[src/rtl/hazard_ctrl_pkg.sv]
// Shared definitions for the fetch/decode/execute sequencing controller:
// FSM states, stall cause codes and register index width.
package hazard_ctrl_pkg;

  localparam int REG_IDX_W = 5;

  typedef enum logic [1:0] {
    ST_RUN      = 2'd0,
    ST_DRAIN    = 2'd1,
    ST_MDU_WAIT = 2'd2
  } state_t;

  localparam logic [1:0] CAUSE_NONE     = 2'd0;
  localparam logic [1:0] CAUSE_HAZARD   = 2'd1;
  localparam logic [1:0] CAUSE_MDU      = 2'd2;
  localparam logic [1:0] CAUSE_REDIRECT = 2'd3;

endpackage

[src/rtl/hazard_scoreboard.sv]
// Pending-write scoreboard for long-latency destinations and the RAW/WAW
// hazard lookup for the instruction currently in decode.
module hazard_scoreboard
  import hazard_ctrl_pkg::*;
#(
  parameter int NREG = 32
) (
  input  logic                 clk,
  input  logic                 rst_n,
  input  logic                 id_valid,
  input  logic [REG_IDX_W-1:0] rs1_ind,
  input  logic [REG_IDX_W-1:0] rs2_ind,
  input  logic                 rs1_used,
  input  logic                 rs2_used,
  input  logic [REG_IDX_W-1:0] rd_ind,
  input  logic                 rd_we,
  input  logic                 set_en,
  input  logic                 clr_en,
  input  logic [REG_IDX_W-1:0] clr_ind,
  output logic                 hazard,
  output logic [NREG-1:0]      sb
);

  logic [NREG-1:0] sb_next;

  // Clear first, then set: a same-cycle set belongs to a younger writer and wins.
  always_comb begin
    sb_next = sb;
    if (clr_en) begin
      sb_next[clr_ind] = 1'b0;
    end
    if (set_en && (rd_ind != '0)) begin
      sb_next[rd_ind] = 1'b1;
    end
    sb_next[0] = 1'b0;
  end

  always_ff @(posedge clk or negedge rst_n) begin
    if (!rst_n) begin
      sb <= '0;
    end else begin
      sb <= sb_next;
    end
  end

  always_comb begin
    hazard = id_valid & ((rs1_used & sb[rs1_ind]) |
                         (rs2_used & sb[rs2_ind]) |
                         (rd_we    & sb[rd_ind]));
  end

endmodule

[src/rtl/hazard_ctrl.sv]
// Pipeline sequencing controller: PC / IF-ID / ID-EX enables and flushes,
// scoreboard-based decode stalls, redirect drain and MDU freeze.
module hazard_ctrl
  import hazard_ctrl_pkg::*;
#(
  parameter int NREG         = 32,
  parameter int FLUSH_CYCLES = 2
) (
  input  logic                 clk,
  input  logic                 rst_n,
  input  logic                 id_valid,
  input  logic [REG_IDX_W-1:0] id_rs1_ind,
  input  logic [REG_IDX_W-1:0] id_rs2_ind,
  input  logic                 id_rs1_used,
  input  logic                 id_rs2_used,
  input  logic [REG_IDX_W-1:0] id_rd_ind,
  input  logic                 id_rd_we,
  input  logic                 id_long,
  input  logic                 id_is_mdu,
  input  logic                 mdu_done,
  input  logic                 redirect,
  input  logic                 wb_take,
  input  logic [REG_IDX_W-1:0] wb_rd_ind,
  output logic                 pc_en,
  output logic                 if_id_en,
  output logic                 if_id_flush,
  output logic                 id_ex_en,
  output logic                 id_ex_flush,
  output logic                 issue,
  output logic [1:0]           stall_cause,
  output logic [1:0]           dbg_state,
  output logic [NREG-1:0]      dbg_sb
);

  // Counter holds the drain cycles still owed after the redirect cycle.
  localparam int CNT_W = (FLUSH_CYCLES > 1) ? $clog2(FLUSH_CYCLES) : 1;
  localparam logic [CNT_W-1:0] CNT_RELOAD = CNT_W'(FLUSH_CYCLES - 1);

  state_t           state;
  state_t           state_next;
  logic [CNT_W-1:0] cnt;
  logic [CNT_W-1:0] cnt_next;
  logic             hazard;
  logic [NREG-1:0]  sb;

  hazard_scoreboard #(
    .NREG (NREG)
  ) u_scoreboard (
    .clk      (clk),
    .rst_n    (rst_n),
    .id_valid (id_valid),
    .rs1_ind  (id_rs1_ind),
    .rs2_ind  (id_rs2_ind),
    .rs1_used (id_rs1_used),
    .rs2_used (id_rs2_used),
    .rd_ind   (id_rd_ind),
    .rd_we    (id_rd_we),
    .set_en   (issue & id_rd_we & id_long),
    .clr_en   (wb_take),
    .clr_ind  (wb_rd_ind),
    .hazard   (hazard),
    .sb       (sb)
  );

  always_ff @(posedge clk or negedge rst_n) begin
    if (!rst_n) begin
      state <= ST_RUN;
      cnt   <= '0;
    end else begin
      state <= state_next;
      cnt   <= cnt_next;
    end
  end

  always_comb begin
    pc_en       = 1'b1;
    if_id_en    = 1'b1;
    id_ex_en    = 1'b1;
    if_id_flush = 1'b0;
    id_ex_flush = 1'b0;
    issue       = 1'b0;
    stall_cause = CAUSE_NONE;
    state_next  = state;
    cnt_next    = cnt;

    if (redirect) begin
      // Also taken from MDU_WAIT, where it should never occur; draining is the safe exit.
      if_id_flush = 1'b1;
      id_ex_flush = 1'b1;
      stall_cause = CAUSE_REDIRECT;
      if (FLUSH_CYCLES > 1) begin
        state_next = ST_DRAIN;
        cnt_next   = CNT_RELOAD;
      end else begin
        state_next = ST_RUN;
        cnt_next   = '0;
      end
    end else begin
      case (state)
        ST_DRAIN: begin
          if_id_flush = 1'b1;
          id_ex_flush = 1'b1;
          stall_cause = CAUSE_REDIRECT;
          if (cnt <= CNT_W'(1)) begin
            state_next = ST_RUN;
            cnt_next   = '0;
          end else begin
            cnt_next = cnt - CNT_W'(1);
          end
        end
        ST_MDU_WAIT: begin
          pc_en       = 1'b0;
          if_id_en    = 1'b0;
          id_ex_en    = 1'b0;
          stall_cause = CAUSE_MDU;
          if (mdu_done) begin
            state_next = ST_RUN;
          end
        end
        default: begin
          if (hazard) begin
            // Hold PC and IF/ID, push a bubble into EX.
            pc_en       = 1'b0;
            if_id_en    = 1'b0;
            id_ex_flush = 1'b1;
            stall_cause = CAUSE_HAZARD;
          end else begin
            issue = id_valid;
            if (id_valid && id_is_mdu) begin
              state_next = ST_MDU_WAIT;
            end
          end
        end
      endcase
    end

    if (!rst_n) begin
      pc_en       = 1'b0;
      if_id_en    = 1'b0;
      id_ex_en    = 1'b0;
      if_id_flush = 1'b1;
      id_ex_flush = 1'b1;
      issue       = 1'b0;
      stall_cause = CAUSE_NONE;
    end
  end

  assign dbg_state = state;
  assign dbg_sb    = sb;

endmodule

[config.mk]
export PLATFORM = asap7
export DESIGN_NAME = hazard_ctrl
export DESIGN_NICKNAME = d
export VERILOG_FILES = /design/src/rtl/hazard_ctrl_pkg.sv /design/src/rtl/hazard_scoreboard.sv /design/src/rtl/hazard_ctrl.sv
export SDC_FILE = /design/constraint.sdc
export NUM_CORES = 1
export LEC_CHECK = 0
export BUFFER_PORTS_ARGS = -buffer_cell BUFx4_ASAP7_75t_R
export CAP_MARGIN = 0
export CORE_MARGIN = 1.5
export CORE_UTILIZATION = 49
export CORNER = BC
export CTS_CLUSTER_SIZE = 25
export DETAILED_ROUTE_END_ITERATION = 6
export GPL_ROUTABILITY_DRIVEN = 0
export PLACE_DENSITY_LB_ADDON = 0.2
export SLEW_MARGIN = 5
export SYNTH_ARGS = -nofsm -noshare
export SYNTH_HDL_FRONTEND = slang
export SYNTH_SLANG_ARGS = --single-unit
[constraint.sdc]
# times in ps, capacitances in fF
create_clock -name clk -period 396 [get_ports clk]
set_clock_uncertainty 5 [all_clocks]
set_input_delay 79.2 -clock clk [delete_from_list [all_inputs] [get_ports clk]]
set_output_delay 79.2 -clock clk [all_outputs]
set_load 0.5 [all_outputs]
### Word level (Yosys, flattened, before mapping)

Cells that the tools add are included.

* reduce and logical (&&, ||, !) cells: 8
* bitwise gates (word level): 11
* $lt $le $gt $ge: 6
* mux-type cells: 39
* eq/ne operators: 4

Operators with widths (count)
* $mux W32: 2
* $and A32 B32 Y32: 1
* $not A32 Y32: 1
* $or A32 B32 Y32: 1
* $lt A5 B6 Y1 const B: 4
* $mux W1: 22
* $bmux W1 S5: 3
* $mux W2: 6
* $demux W1 S5: 2
* $ge A5 B1 Y1 const B: 2
* $pmux W2 S2: 2
* $and A1 B1 Y1: 6
* $reduce_bool A5 Y1: 1
* $logic_and A1 B1 Y1: 4
* $ne A4 B2 Y1 const B: 1
* $pmux W1 S2: 2
* $reduce_bool A4 Y1: 1
* $ne A3 B3 Y1 const B: 1
* $reduce_and A3 Y1: 1
* $eq A2 B1 Y1 const B: 1
* $eq A2 B2 Y1 const B: 1
* $or A1 B1 Y1: 2
* $reduce_or A2 Y1: 1

* register bits after elaboration: 33
* logic and storage cells: 70
* input bits: 31
* output and inout port bits: 42

### Depth between registers and ports, before layout

Gate-level depths: netlist of run 1.

* word-level depth: 14
* mapped depth: 12

### Modules after synthesis

A second synthesis of run 1 with hierarchy kept.

* cells, all modules: 368
* area total of the unflattened synthesis: 42.049 um^2

Modules (own cells, without submodules)
* hazard_scoreboard: times used 1, cells each 339, area each 38.608 um^2
* hazard_ctrl: times used 1, cells each 29, area each 3.441 um^2

### Worst setup path after synthesis of run 1

Ideal clock, no wire load.

* kind: input -> output
* start point: in id_rs2_ind[0]
* end point: out issue
* arrival time: 288.2 ps
* stages on the path: 12
* slack: 23.6 ps
* cells stage by stage: BUFx6f -> BUFx12f -> NAND2x1 -> OA211x2 -> OA21x2 -> OA21x2 -> OR3x1 -> OA211x2 -> OR4x1 -> BUFx6f -> BUFx12f -> INVx2

* word-level cells in the longest chain between the ends: 10

RTL lines
* start: declaration: line hazard_ctrl.sv:13 `input logic [REG_IDX_W-1:0] id_rs2_ind,`
* $bmux W1 S5: line hazard_scoreboard.sv:48 `(rs2_used & sb[rs2_ind]) |`
* $mux W1 (not written as such): line hazard_scoreboard.sv:48
* $and A1 B1 Y1: line hazard_scoreboard.sv:48
* $or A1 B1 Y1: line hazard_scoreboard.sv:47 `hazard = id_valid & ((rs1_used & sb[rs1_ind]) |`
* $or A1 B1 Y1: line hazard_scoreboard.sv:48
* $and A1 B1 Y1: line hazard_scoreboard.sv:47
* $mux W1: line hazard_ctrl.sv:121 `if (hazard) begin`
* $mux W1: line hazard_ctrl.sv:99 `case (state)`
* $mux W1: line hazard_ctrl.sv:86 `if (redirect) begin`
* $mux W1: line hazard_ctrl.sv:137 `if (!rst_n) begin`
* end: declaration: line hazard_ctrl.sv:29 `output logic issue,`

Every way passes these cells. The select of a mux whose other input is x is not followed.

### Worst setup path after layout of run 1

* start point: in id_rd_ind[4]
* end point: out issue

* word-level cells in the longest chain between the ends: 9

RTL lines
* start: declaration: line hazard_ctrl.sv:16 `input logic [REG_IDX_W-1:0] id_rd_ind,`
* $bmux W1 S5: line hazard_scoreboard.sv:49 `(rd_we & sb[rd_ind]));`
* $mux W1 (not written as such): line hazard_scoreboard.sv:49
* $and A1 B1 Y1: line hazard_scoreboard.sv:49
* $or A1 B1 Y1: line hazard_scoreboard.sv:48
* $and A1 B1 Y1: line hazard_scoreboard.sv:47
* $mux W1: line hazard_ctrl.sv:121
* $mux W1: line hazard_ctrl.sv:99
* $mux W1: line hazard_ctrl.sv:86
* $mux W1: line hazard_ctrl.sv:137

Every way passes these cells. The select of a mux whose other input is x is not followed.

==> results of run 1 <==
==> synth_stat cells, types with 5 or more instances <==
library cell | number | area (sq um)
OR3x1 | 14 | 1.22
INVx1 | 56 | 2.45
OAI21x1 | 31 | 3.62
AO21x1 | 53 | 4.64
OA21x2 | 17 | 1.74
NOR2x1 | 16 | 1.40
OR4x1 | 5 | 0.510
AND3x1 | 38 | 3.32
DFFASRHQNx1 | 33 | 12.5
BUFx2 | 12 | 0.875
OR5x1 | 9 | 1.05
AND4x1 | 5 | 0.510
OA211x2 | 27 | 3.15
NAND2x1 | 62 | 5.42
==> worst max-delay path, delay by kind of cell <==
family | cells | cell delay, ps
AND/OR/NAND/NOR | 3 | 86
AO/OA/AOI/OAI | 3 | 70
buffers and inverters | 4 | 61
==> through the flow <==
| stage | utilization | worst slack (ps) | instances | power [mW] |
|---|---|---|---|---|
| after floorplan | - | 23.6 | 437 | 0.347 |
| after global placement | 0.600 | 18.6 | 563 | 0.436 |
| after detailed placement | 0.600 | 14.4 | 563 | 0.439 |
| after CTS | 0.610 | 14.3 | 571 | 0.534 |
| after global routing | 0.610 | 7.88 | 571 | 0.552 |
| final | 0.610 | 13.3 | 571 | 0.534 |
==> sequential cells by signal, indices dropped and copies added, names as in the netlist <==
| signal | flops |
|---|---|
| u_scoreboard.sb | 31 |
| dbg_state | 2 |
==> where the power goes <==
group | internal, mW | leakage, nW | switching (mW)
clock network | 0.0541 | 0.718 | 0.0439
registers | 0.145 | 3.87 | 0.0396
logic | 0.140 | 25.1 | 0.112
total | 0.339 | 29.7 | 0.195
==> metal layers <==
| layer | vias up | part of all wire | track usage | wire, um |
|---|---|---|---|---|
| M2 | 2166 | 0.36 | 0.212 | 439 |
| M7 | - | 0 | 0 | 0 |
| M5 | 0 | 0.024 | 0.0176 | 29 |
| M1 | 1552 | - | - | - |
| M6 | 0 | 0 | 0 | 0 |
| M3 | 302 | 0.50 | 0.189 | 609 |
| M4 | 36 | 0.12 | 0.0227 | 147 |
==> final cells by class <==
cell class	count	area, sq um	area share
clock buffers	8	0.904	0.0163
inverters	59	2.62	0.0474
flip-flops and latches	33	12.5	0.226
multi-input cells	287	27.8	0.502
well taps	70	2.04	0.0369
tie cells	34	1.49	0.0268
repair buffers	80	8.03	0.145
==> cell families after synthesis <==
family                 Yosys count
AND/OR/NAND/NOR                154
buffers and inverters           83
AO/OA/AOI/OAI                  133
other                            2
flip-flops                      33
==> final timing paths <==
kind | start | end | cells after the start
worst min register to register | u_scoreboard.sb[2] | u_scoreboard.sb[2] | 2
worst max register to register | u_scoreboard.sb[9] | u_scoreboard.sb[29] | 9
min in group asynchronous | rst_n | u_scoreboard.sb[20] | 2
worst max-delay path | id_rd_ind[4] | issue | 10
max in group asynchronous | rst_n | u_scoreboard.sb[3] | 2
worst min-delay path | u_scoreboard.sb[2] | u_scoreboard.sb[2] | 2
==> summary.txt, run 1 <==
Run status: finished, final reports clean
Setup Viol. Count Final: 0
Adder-cell share of the synthesized area: 0
Max FO, Critical Path: 8
Max Cap Violations: 0
# diodes: 0
XOR/XNOR share of the synthesized area: 0
Ys Warns: 1
RSZ-0062 raised after global routing: false
Final hold slack: 42.1 ps
CTS max path bufs: 2
Final Cycle Share: 0.967
Die width: 12.7 um
Sink Count: 33
Vias per cell: 7.10
Leakage: 29.7 nW
Most frequent cells in the layout: BUFx4 (71), NAND2x1 (62), INVx1 (56)
Via count: 4056
Postcts setup bufs: 0
# port buffers: 71
Minimum clock period: 383 ps
Dominant synthesized flop cell: DFFASRHQNx1
Layout area overhead: 20.8%
Setup CP Type: input port to output port
Register-to-register setup slack: 82 ps
First-pass GRT wire length: 1.92 mm
Initial drt markers: 109
Power per cell area: 9640 mW/mm^2
CP Capture Type: output port
Post-Syn Instances: 405
Synth unique cells: 28
Initial core utilization: 0.505
CTS buffer count: 5
Post-cts resize count: 0
Critical-path top delay cell: OR4x1
Worst-margin pin slew: 100 ps
Top-level port count: 73
Avg Cell Area, Syn: 0.113 sq um
# DRC: 0
Final hold violation count: 0
Hold Path Class: register to register
Largest net degree at the start of global routing: 34
Row count: 35
Layout cell share with drive strength beyond 1: 0.283
Synthesized area: 45.8 sq um
Vias in the first global route: 3668
Max Clk Rate: 2610 MHz
Asr flop ratio synth: 1.00
Worst slew margin: 0.686
CTS Hold Bufs: 0
Slew Viols, Final: 0
Initial DRT Pass Iterations: 3
Root Buffer: BUFx2
CTS tree: built
Fin nets: 531
Fillers: 555
Setup TNS: 0 ps
Area post-placement: 54.5 sq um
Critical path launch point type: input port
Slowest stage delay, CP: 36 ps
Clk slew on worst S/H paths: 22 ps
Critical Path RT: 312 ps
Maximum vdd drop: 2550 uV
Post-synthesis compound-gate area fraction: 0.303
CP Cell Sequence: BUFx4 -> INVx1 -> AND2x2 -> AO222x2 -> AO21x1 -> OR4x1 -> OA21x2 -> OR4x1 -> INVx2 -> BUFx4
Simple-Gate Fraction of Synth Area: 0.303
Detailed placement HPWL: 999 um
Layout Cell Area excl Fill: 55.4 sq um
DRT antenna net count: 0
Routed wire length: 1.23 mm
Largest family of logic cells by synthesized area: compound AO/OA/AOI/OAI gates
Core outline area: 90.8 sq um
Die footprint: 161 sq um
Most common cell after layout, fill and taps aside: BUFx4
Critical Path AT: 299 ps
Total gr overflow: 0
H-tree Lvls: 2
Sequential-to-total area share from yosys stat: 0.273
GRT Total Usage: 0.0912
Yosys reg bits: 33
DIE HEIGHT: 12.7 um
WL/cell: 2.15 um
Worst-Skew Late Latency: 39 ps
Note: power is estimated with default switching activity, not from simulation.
==> run 2, diff against run 1 <==
ABC_AREA = 1   (was not set)
==> run 2 against run 1 <==
Die area is 12% higher. Via count grew 7.3%. Count of clock-buffer cells in the layout shrank 1. First-iteration DRC count shrank 44%. Core utilization shrank 2.0 points. Maximum frequency up 1.3%. Total power up 2.4%. Wire length up 10%. Synthesized cell count up 20%.
==> summary.txt, run 2 <==
Run status: finished, final reports clean
# diodes: 0 (unchanged)
Detailed placement HPWL: 1.09 mm (+9.3%)
Critical-path top delay cell: INVx2
DRT antenna net count: 0 (unchanged)
WL/cell: 2.06 um (-3.9%)
H-tree Lvls: 2 (unchanged)
Slowest stage delay, CP: 35 ps (about the same)
Layout area overhead: 18.3%
Routed wire length: 1.35 mm (+10%)
CTS max path bufs: 2 (unchanged)
Top-level port count: 73 (unchanged)
Power Total: 0.547 mW (+2.4%)
Area post-placement: 62.2 sq um (+14%)
Initial core utilization: 0.499 (-0.00589)
Simple-Gate Fraction of Synth Area: 0.301 (-0.00189)
CP Cell Sequence: BUFx4 -> INVx2 -> OA21x2 -> OAI21x1 -> NAND2x1 -> NAND2x1 -> NAND2x1 -> NAND2x1 -> NAND2x1 -> NOR2x2 -> OAI21x1 -> AOI21x1 -> BUFx4
Initial drt markers: 61 (-44%)
Max Cap Violations: 0 (unchanged)
Fin nets: 608 (+15%)
Setup TNS: 0 ps (unchanged)
Vias per cell: 6.67 (-6.2%)
Adder-cell share of the synthesized area: 0 (unchanged)
Post-route insts no fill: 653 (+14%)
Sink Count: 33 (unchanged)
CP Launch Point: id_rs2_ind[0]
Postcts setup bufs: 0 (unchanged)
Clk slew on worst S/H paths: 23 ps (about the same)
Power per cell area: 8710 mW/mm^2 (-9.6%)
Vias in the first global route: 4050 (+10%)
Maximum vdd drop: 2990 uV (+17%)
CTS tree: built
Reg2Reg Capture Point: u_scoreboard.sb[20]
Leakage: 31.4 nW (+5.6%)
Minimum clock period: 378 ps (-4.93 ps)
Largest net degree at the start of global routing: 37 (+8.8%)
# port buffers: 71 (unchanged)
Worst-Skew Late Latency: 38 ps (about the same)
Initial DRT Pass Iterations: 2 (-1)
Most frequent cells in the layout: NAND2x1 (88), INVx1 (76), OAI21x1 (76)
Critical path launch point type: input port
XOR/XNOR share of the synthesized area: 0 (unchanged)
Largest family of logic cells by synthesized area: compound AO/OA/AOI/OAI gates
Sequential-to-total area share from yosys stat: 0.236 (-0.0371)
Setup CP Type: input port to output port
Most common cell after layout, fill and taps aside: NAND2x1
Critical Path RT: 312 ps (about the same)
Fillers: 645 (+16%)
DIE HEIGHT: 13.4 um (+5.8%)
# DRC: 0 (unchanged)
CP Capture Type: output port
Final Cycle Share: 0.954 (-0.0125)
Critical R2R Launch: u_scoreboard.sb[14]
CTS Hold Bufs: 0 (unchanged)
Worst-margin pin slew: 83.1 ps (-17.3 ps)
Synth unique cells: 25 (-11%)
Root Buffer: BUFx2
Post-Place Cells: 646 (+15%)
Ys Warns: 1 (unchanged)
Number of flip-flops in the largest register: 31 (unchanged)
GRT Total Usage: 0.0924 (+0.00126)
Final Core Density: 0.590 (-0.0196)
Synth top area cells: DFFASRHQNx1 (24%), OAI21x1 (17%), NAND2x1 (15%)
Post-Syn Instances: 484 (+20%)
Final hold violation count: 0 (unchanged)
Cell mode on critical path: NAND2x1
First-pass GRT wire length: 2.13 mm (+11%)
RSZ-0062 raised after global routing: false
Commonest cells post-synth: NAND2x1 (88), INVx1 (76), OAI21x1 (76)
Post-synthesis compound-gate area fraction: 0.349 (+0.0456)
Buf/Inv on CP: 3 (-1)
Critical Path AT: 294 ps (-5 ps)
Via count: 4353 (+7.3%)
Reg2reg path depth: 13 (+4)
Cell family with most CP delay: buffers and inverters
Yosys reg bits: 33 (unchanged)
Worst slew margin: 0.740 (+0.0541)
Avg Cell Area, Syn: 0.110 sq um (-3.1%)
Post-cts resize count: 0 (unchanged)
Yosys top cell by area: DFFASRHQNx1
Die width: 13.4 um (+5.8%)
Setup Viol. Count Final: 0 (unchanged)
Yosys top cell area share: 0.236 (-0.0371)
Max Clk Rate: 2650 MHz (+1.3%)
Max FO, Critical Path: 19 (+11)
Synthesized area: 53.1 sq um (+16%)
Asr flop ratio synth: 1.00 (unchanged)
Row count: 38 (+8.6%)
Hold Path Class: input port to async pin
Layout Cell Area excl Fill: 62.8 sq um (+13%)
Layout cell share with drive strength beyond 1: 0.177 (-0.107)
Register-to-register setup slack: 150 ps (+68 ps)
CTS buffer count: 5 (unchanged)
Slew Viols, Final: 0 (unchanged)
Core outline area: 106 sq um (+17%)
Biggest register: u_scoreboard.sb
Total gr overflow: 0 (unchanged)
Dominant synthesized flop cell: DFFASRHQNx1
Die footprint: 180 sq um (+12%)
Count leader, synth: NAND2x1
[run 2: how the worst max path moves through the flow]
| stage | depth (start not counted) | slack, ps | to |
|---|---|---|---|
| 2_1_floorplan | 13 | 69 | pc_en |
| 3_3_place_gp | 13 | 20 | if_id_en |
| 3_5_place_dp | 13 | 20 | if_id_en |
| 4_1_cts | 13 | 19 | if_id_en |
| 5_1_grt | 13 | 9 | if_id_en |
| 6_report | 13 | 18 | pc_en |
[run 2: cells by family (layout without fill, tap and decap cells)]
kind of cell	count (synthesis)	count (layout)
flip-flops	33	33
AO/OA/AOI/OAI	168	168
AND/OR/NAND/NOR	177	177
other	2	34
buffers and inverters	104	165
[run 2: layer usage]
layer / GRT usage / wire (um)
M2: 0.217 / 519
M3: 0.190 / 679
M4: 0.0196 / 114
M5: 0.0200 / 34
M6: 0 / 0
M7: 0 / 0
[run 2: area by class of cell]
class	instances	area, sq um	share of cell area
multi-input combinational	345	34.5	0.549
sequential	33	12.5	0.199
timing repair buffer	76	7.74	0.123
inverter	82	3.73	0.0595
tap	76	2.22	0.0353
tie	34	1.49	0.0237
clock buffer	7	0.612	0.00975
[run 2: through the flow]
stage	hold slack, ps	setup slack [ps]
floorplan	43.5	68.7
global placement	44.8	20.0
detailed placement	46.0	19.6
CTS	45.1	19.2
global route	41.7	9.05
finish	43.3	18.2
[run 2: power by group]
part           switching (mW)  total [mW]  leakage (nW)  internal (mW)
registers              0.0449       0.190          3.87          0.145
logic                   0.153       0.283          27.1          0.130
clock network          0.0421      0.0737         0.413         0.0315
==> run 3, diff against run 2 <==
CORE_UTILIZATION = 58   (was 49)
==> run 3 against run 2 <==
Maximum frequency grew 3.0%. Clock power decreased by 9.2%. Combinational power is essentially flat. Sequential cell count unchanged. Sequential power about the same. Via count is 2.7% higher. Sequential share of layout area is 0.14 points higher. Total power is 1.1% lower. Core utilization grew 12 points. Global-route usage rose by 0.70 points. First-iteration DRC count increased by 82%. Critical endpoint is now stall_cause[0]. Largest power group unchanged.
==> summary.txt, run 3 (synthesis results as in run 2) <==
Vias per cell: 6.94 (+4.2%)
Slowest stage delay, CP: 29 ps (-7 ps)
CTS Hold Bufs: 0 (unchanged)
CP Capture Type: output port
GRT Total Usage: 0.0994 (+0.00695)
Worst-margin pin slew: 165 ps (+82.1 ps)
Setup Viol. Count Final: 0 (unchanged)
Footprint of the multi-input gates: 34.5 sq um (unchanged)
Power per cell area: 8680 mW/mm^2 (-0.36%)
Register area: 12.5 sq um (unchanged)
Cell mode on critical path: AOI21x1
Final Cycle Share: 0.926 (-0.0277)
Sink Count: 33 (unchanged)
Max Cap Violations: 0 (unchanged)
Layout area overhead: 17.5%
Initial drt markers: 111 (+82%)
Top-level port count: 73 (unchanged)
Fillers: 540 (-16%)
Initial DRT Pass Iterations: 4 (+2)
# DRC: 0 (unchanged)
H-tree Lvls: 2 (unchanged)
CTS tree: built
Max Clk Rate: 2730 MHz (+3.0%)
Final hold slack: 45.2 ps (+1.88 ps)
# diodes: 0 (unchanged)
Worst-Skew Late Latency: 37 ps (about the same)
Setup CP Type: input port to output port
Initial core utilization: 0.608 (+0.109)
Critical-path top delay cell: BUFx4
Root Buffer: BUFx2
Minimum clock period: 367 ps (-11.0 ps)
Final Core Density: 0.715 (+0.124)
RSZ-0062 raised after global routing: false
Hold Path Class: input port to async pin
Most frequent cells in the layout: NAND2x1 (88), INVx1 (76), OAI21x1 (76)
Post-route insts no fill: 644 (-1.4%)
Most common cell after layout, fill and taps aside: NAND2x1
Total gr overflow: 0 (unchanged)
Routed wire length: 1.30 mm (-3.3%)
WL/cell: 2.02 um (-2.0%)
Row count: 34 (-11%)
Postcts setup bufs: 0 (unchanged)
Critical path launch point type: input port
Die footprint: 158 sq um (-12%)
Leakage: 31.0 nW (-1.2%)
Run status: finished, final reports clean
Slew Viols, Final: 0 (unchanged)
Biggest register: u_scoreboard.sb
Critical Path AT: 283 ps (-11 ps)
First-pass GRT wire length: 2.09 mm (-2.1%)
Die width: 12.6 um (-6.3%)
Vias in the first global route: 4108 (+1.4%)
# port buffers: 71 (unchanged)
DRT antenna net count: 0 (unchanged)
Clk slew on worst S/H paths: 21 ps (-2 ps)
Setup TNS: 0 ps (unchanged)
Worst slew margin: 0.484 (-0.256)
Maximum vdd drop: 2240 uV (-25%)
Area post-placement: 61.8 sq um (-0.66%)
Number of flip-flops in the largest register: 31 (unchanged)
Layout cell share with drive strength beyond 1: 0.175 (-0.00143)
Final hold violation count: 0 (unchanged)
Core outline area: 87.2 sq um (-18%)
Layout Cell Area excl Fill: 62.3 sq um (-0.70%)
Power Total: 0.541 mW (-1.1%)
Via count: 4472 (+2.7%)
Largest net degree at the start of global routing: 37 (unchanged)
Post-Place Cells: 636 (-1.5%)
Max FO, Critical Path: 19 (unchanged)
CTS buffer count: 5 (unchanged)
CP Cell Sequence: BUFx4 -> INVx3 -> NAND2x1 -> AOI21x1 -> NAND2x1 -> AOI21x1 -> OAI21x1 -> AOI21x1 -> INVx1 -> AOI21x1 -> NAND2x1 -> AOI21x1 -> BUFx4
DIE HEIGHT: 12.6 um (-6.3%)
Place WS: 33.8 ps (+14.2 ps)
Setup slack after layout: 29.2 ps (+11.0 ps)
Post-cts resize count: 0 (unchanged)
Detailed placement HPWL: 1.08 mm (-1.1%)
Fin nets: 606 (-0.33%)
CTS max path bufs: 2 (unchanged)
Critical Path RT: 312 ps (about the same)
==> run 3: cell types whose count changed in the layout (fill, tap and decap cells not counted), sizes merged <==
cell | before | now
BUF | 83 | 82
==> run 3: critical path: cells and delay by family <==
family	cells	cell delay, ps
AO/OA/AOI/OAI	6	65
buffers and inverters	4	85
AND/OR/NAND/NOR	3	43
==> run 3: path summary, 6_finish.rpt <==
path	startpoint	endpoint	slack (ps)	depth (start not counted)
worst max-delay path	id_rs1_ind[0]	stall_cause[0]	29	13
worst min-delay path	rst_n	u_scoreboard.sb[31]	45	1
worst max register to register	u_scoreboard.sb[14]	u_scoreboard.sb[2]	111	12
worst min register to register	dbg_state[0]	dbg_state[0]	47	2
max in group asynchronous	rst_n	u_scoreboard.sb[1]	318	1
min in group clk	dbg_state[0]	dbg_state[0]	47	2
==> run 3: where the power goes <==
group          internal, mW  switching (mW)  leakage (nW)
clock                0.0266          0.0404         0.348
sequential            0.145          0.0453          3.87
combinational         0.130           0.154          26.8
==> run 3: layout make-up <==
| type | instances | area share |
|---|---|---|
| Sequential cell | 33 | 0.201 |
| Multi-Input combinational cell | 345 | 0.553 |
| Tap cell | 68 | 0.0318 |
| Clock buffer | 8 | 0.00935 |
| Inverter | 82 | 0.0599 |
| Tie cell | 34 | 0.0239 |
| Timing Repair Buffer | 74 | 0.121 |
==> run 3: routing by layer <==
metal,up-vias,routed length [um],share of wire,track usage
M1,1685,-,-,-
M2,2380,450,0.35,0.233
M3,363,664,0.51,0.206
M4,44,157,0.12,0.0214
M5,0,30,0.023,0.0202
M6,0,0,0,0
M7,-,0,0,0
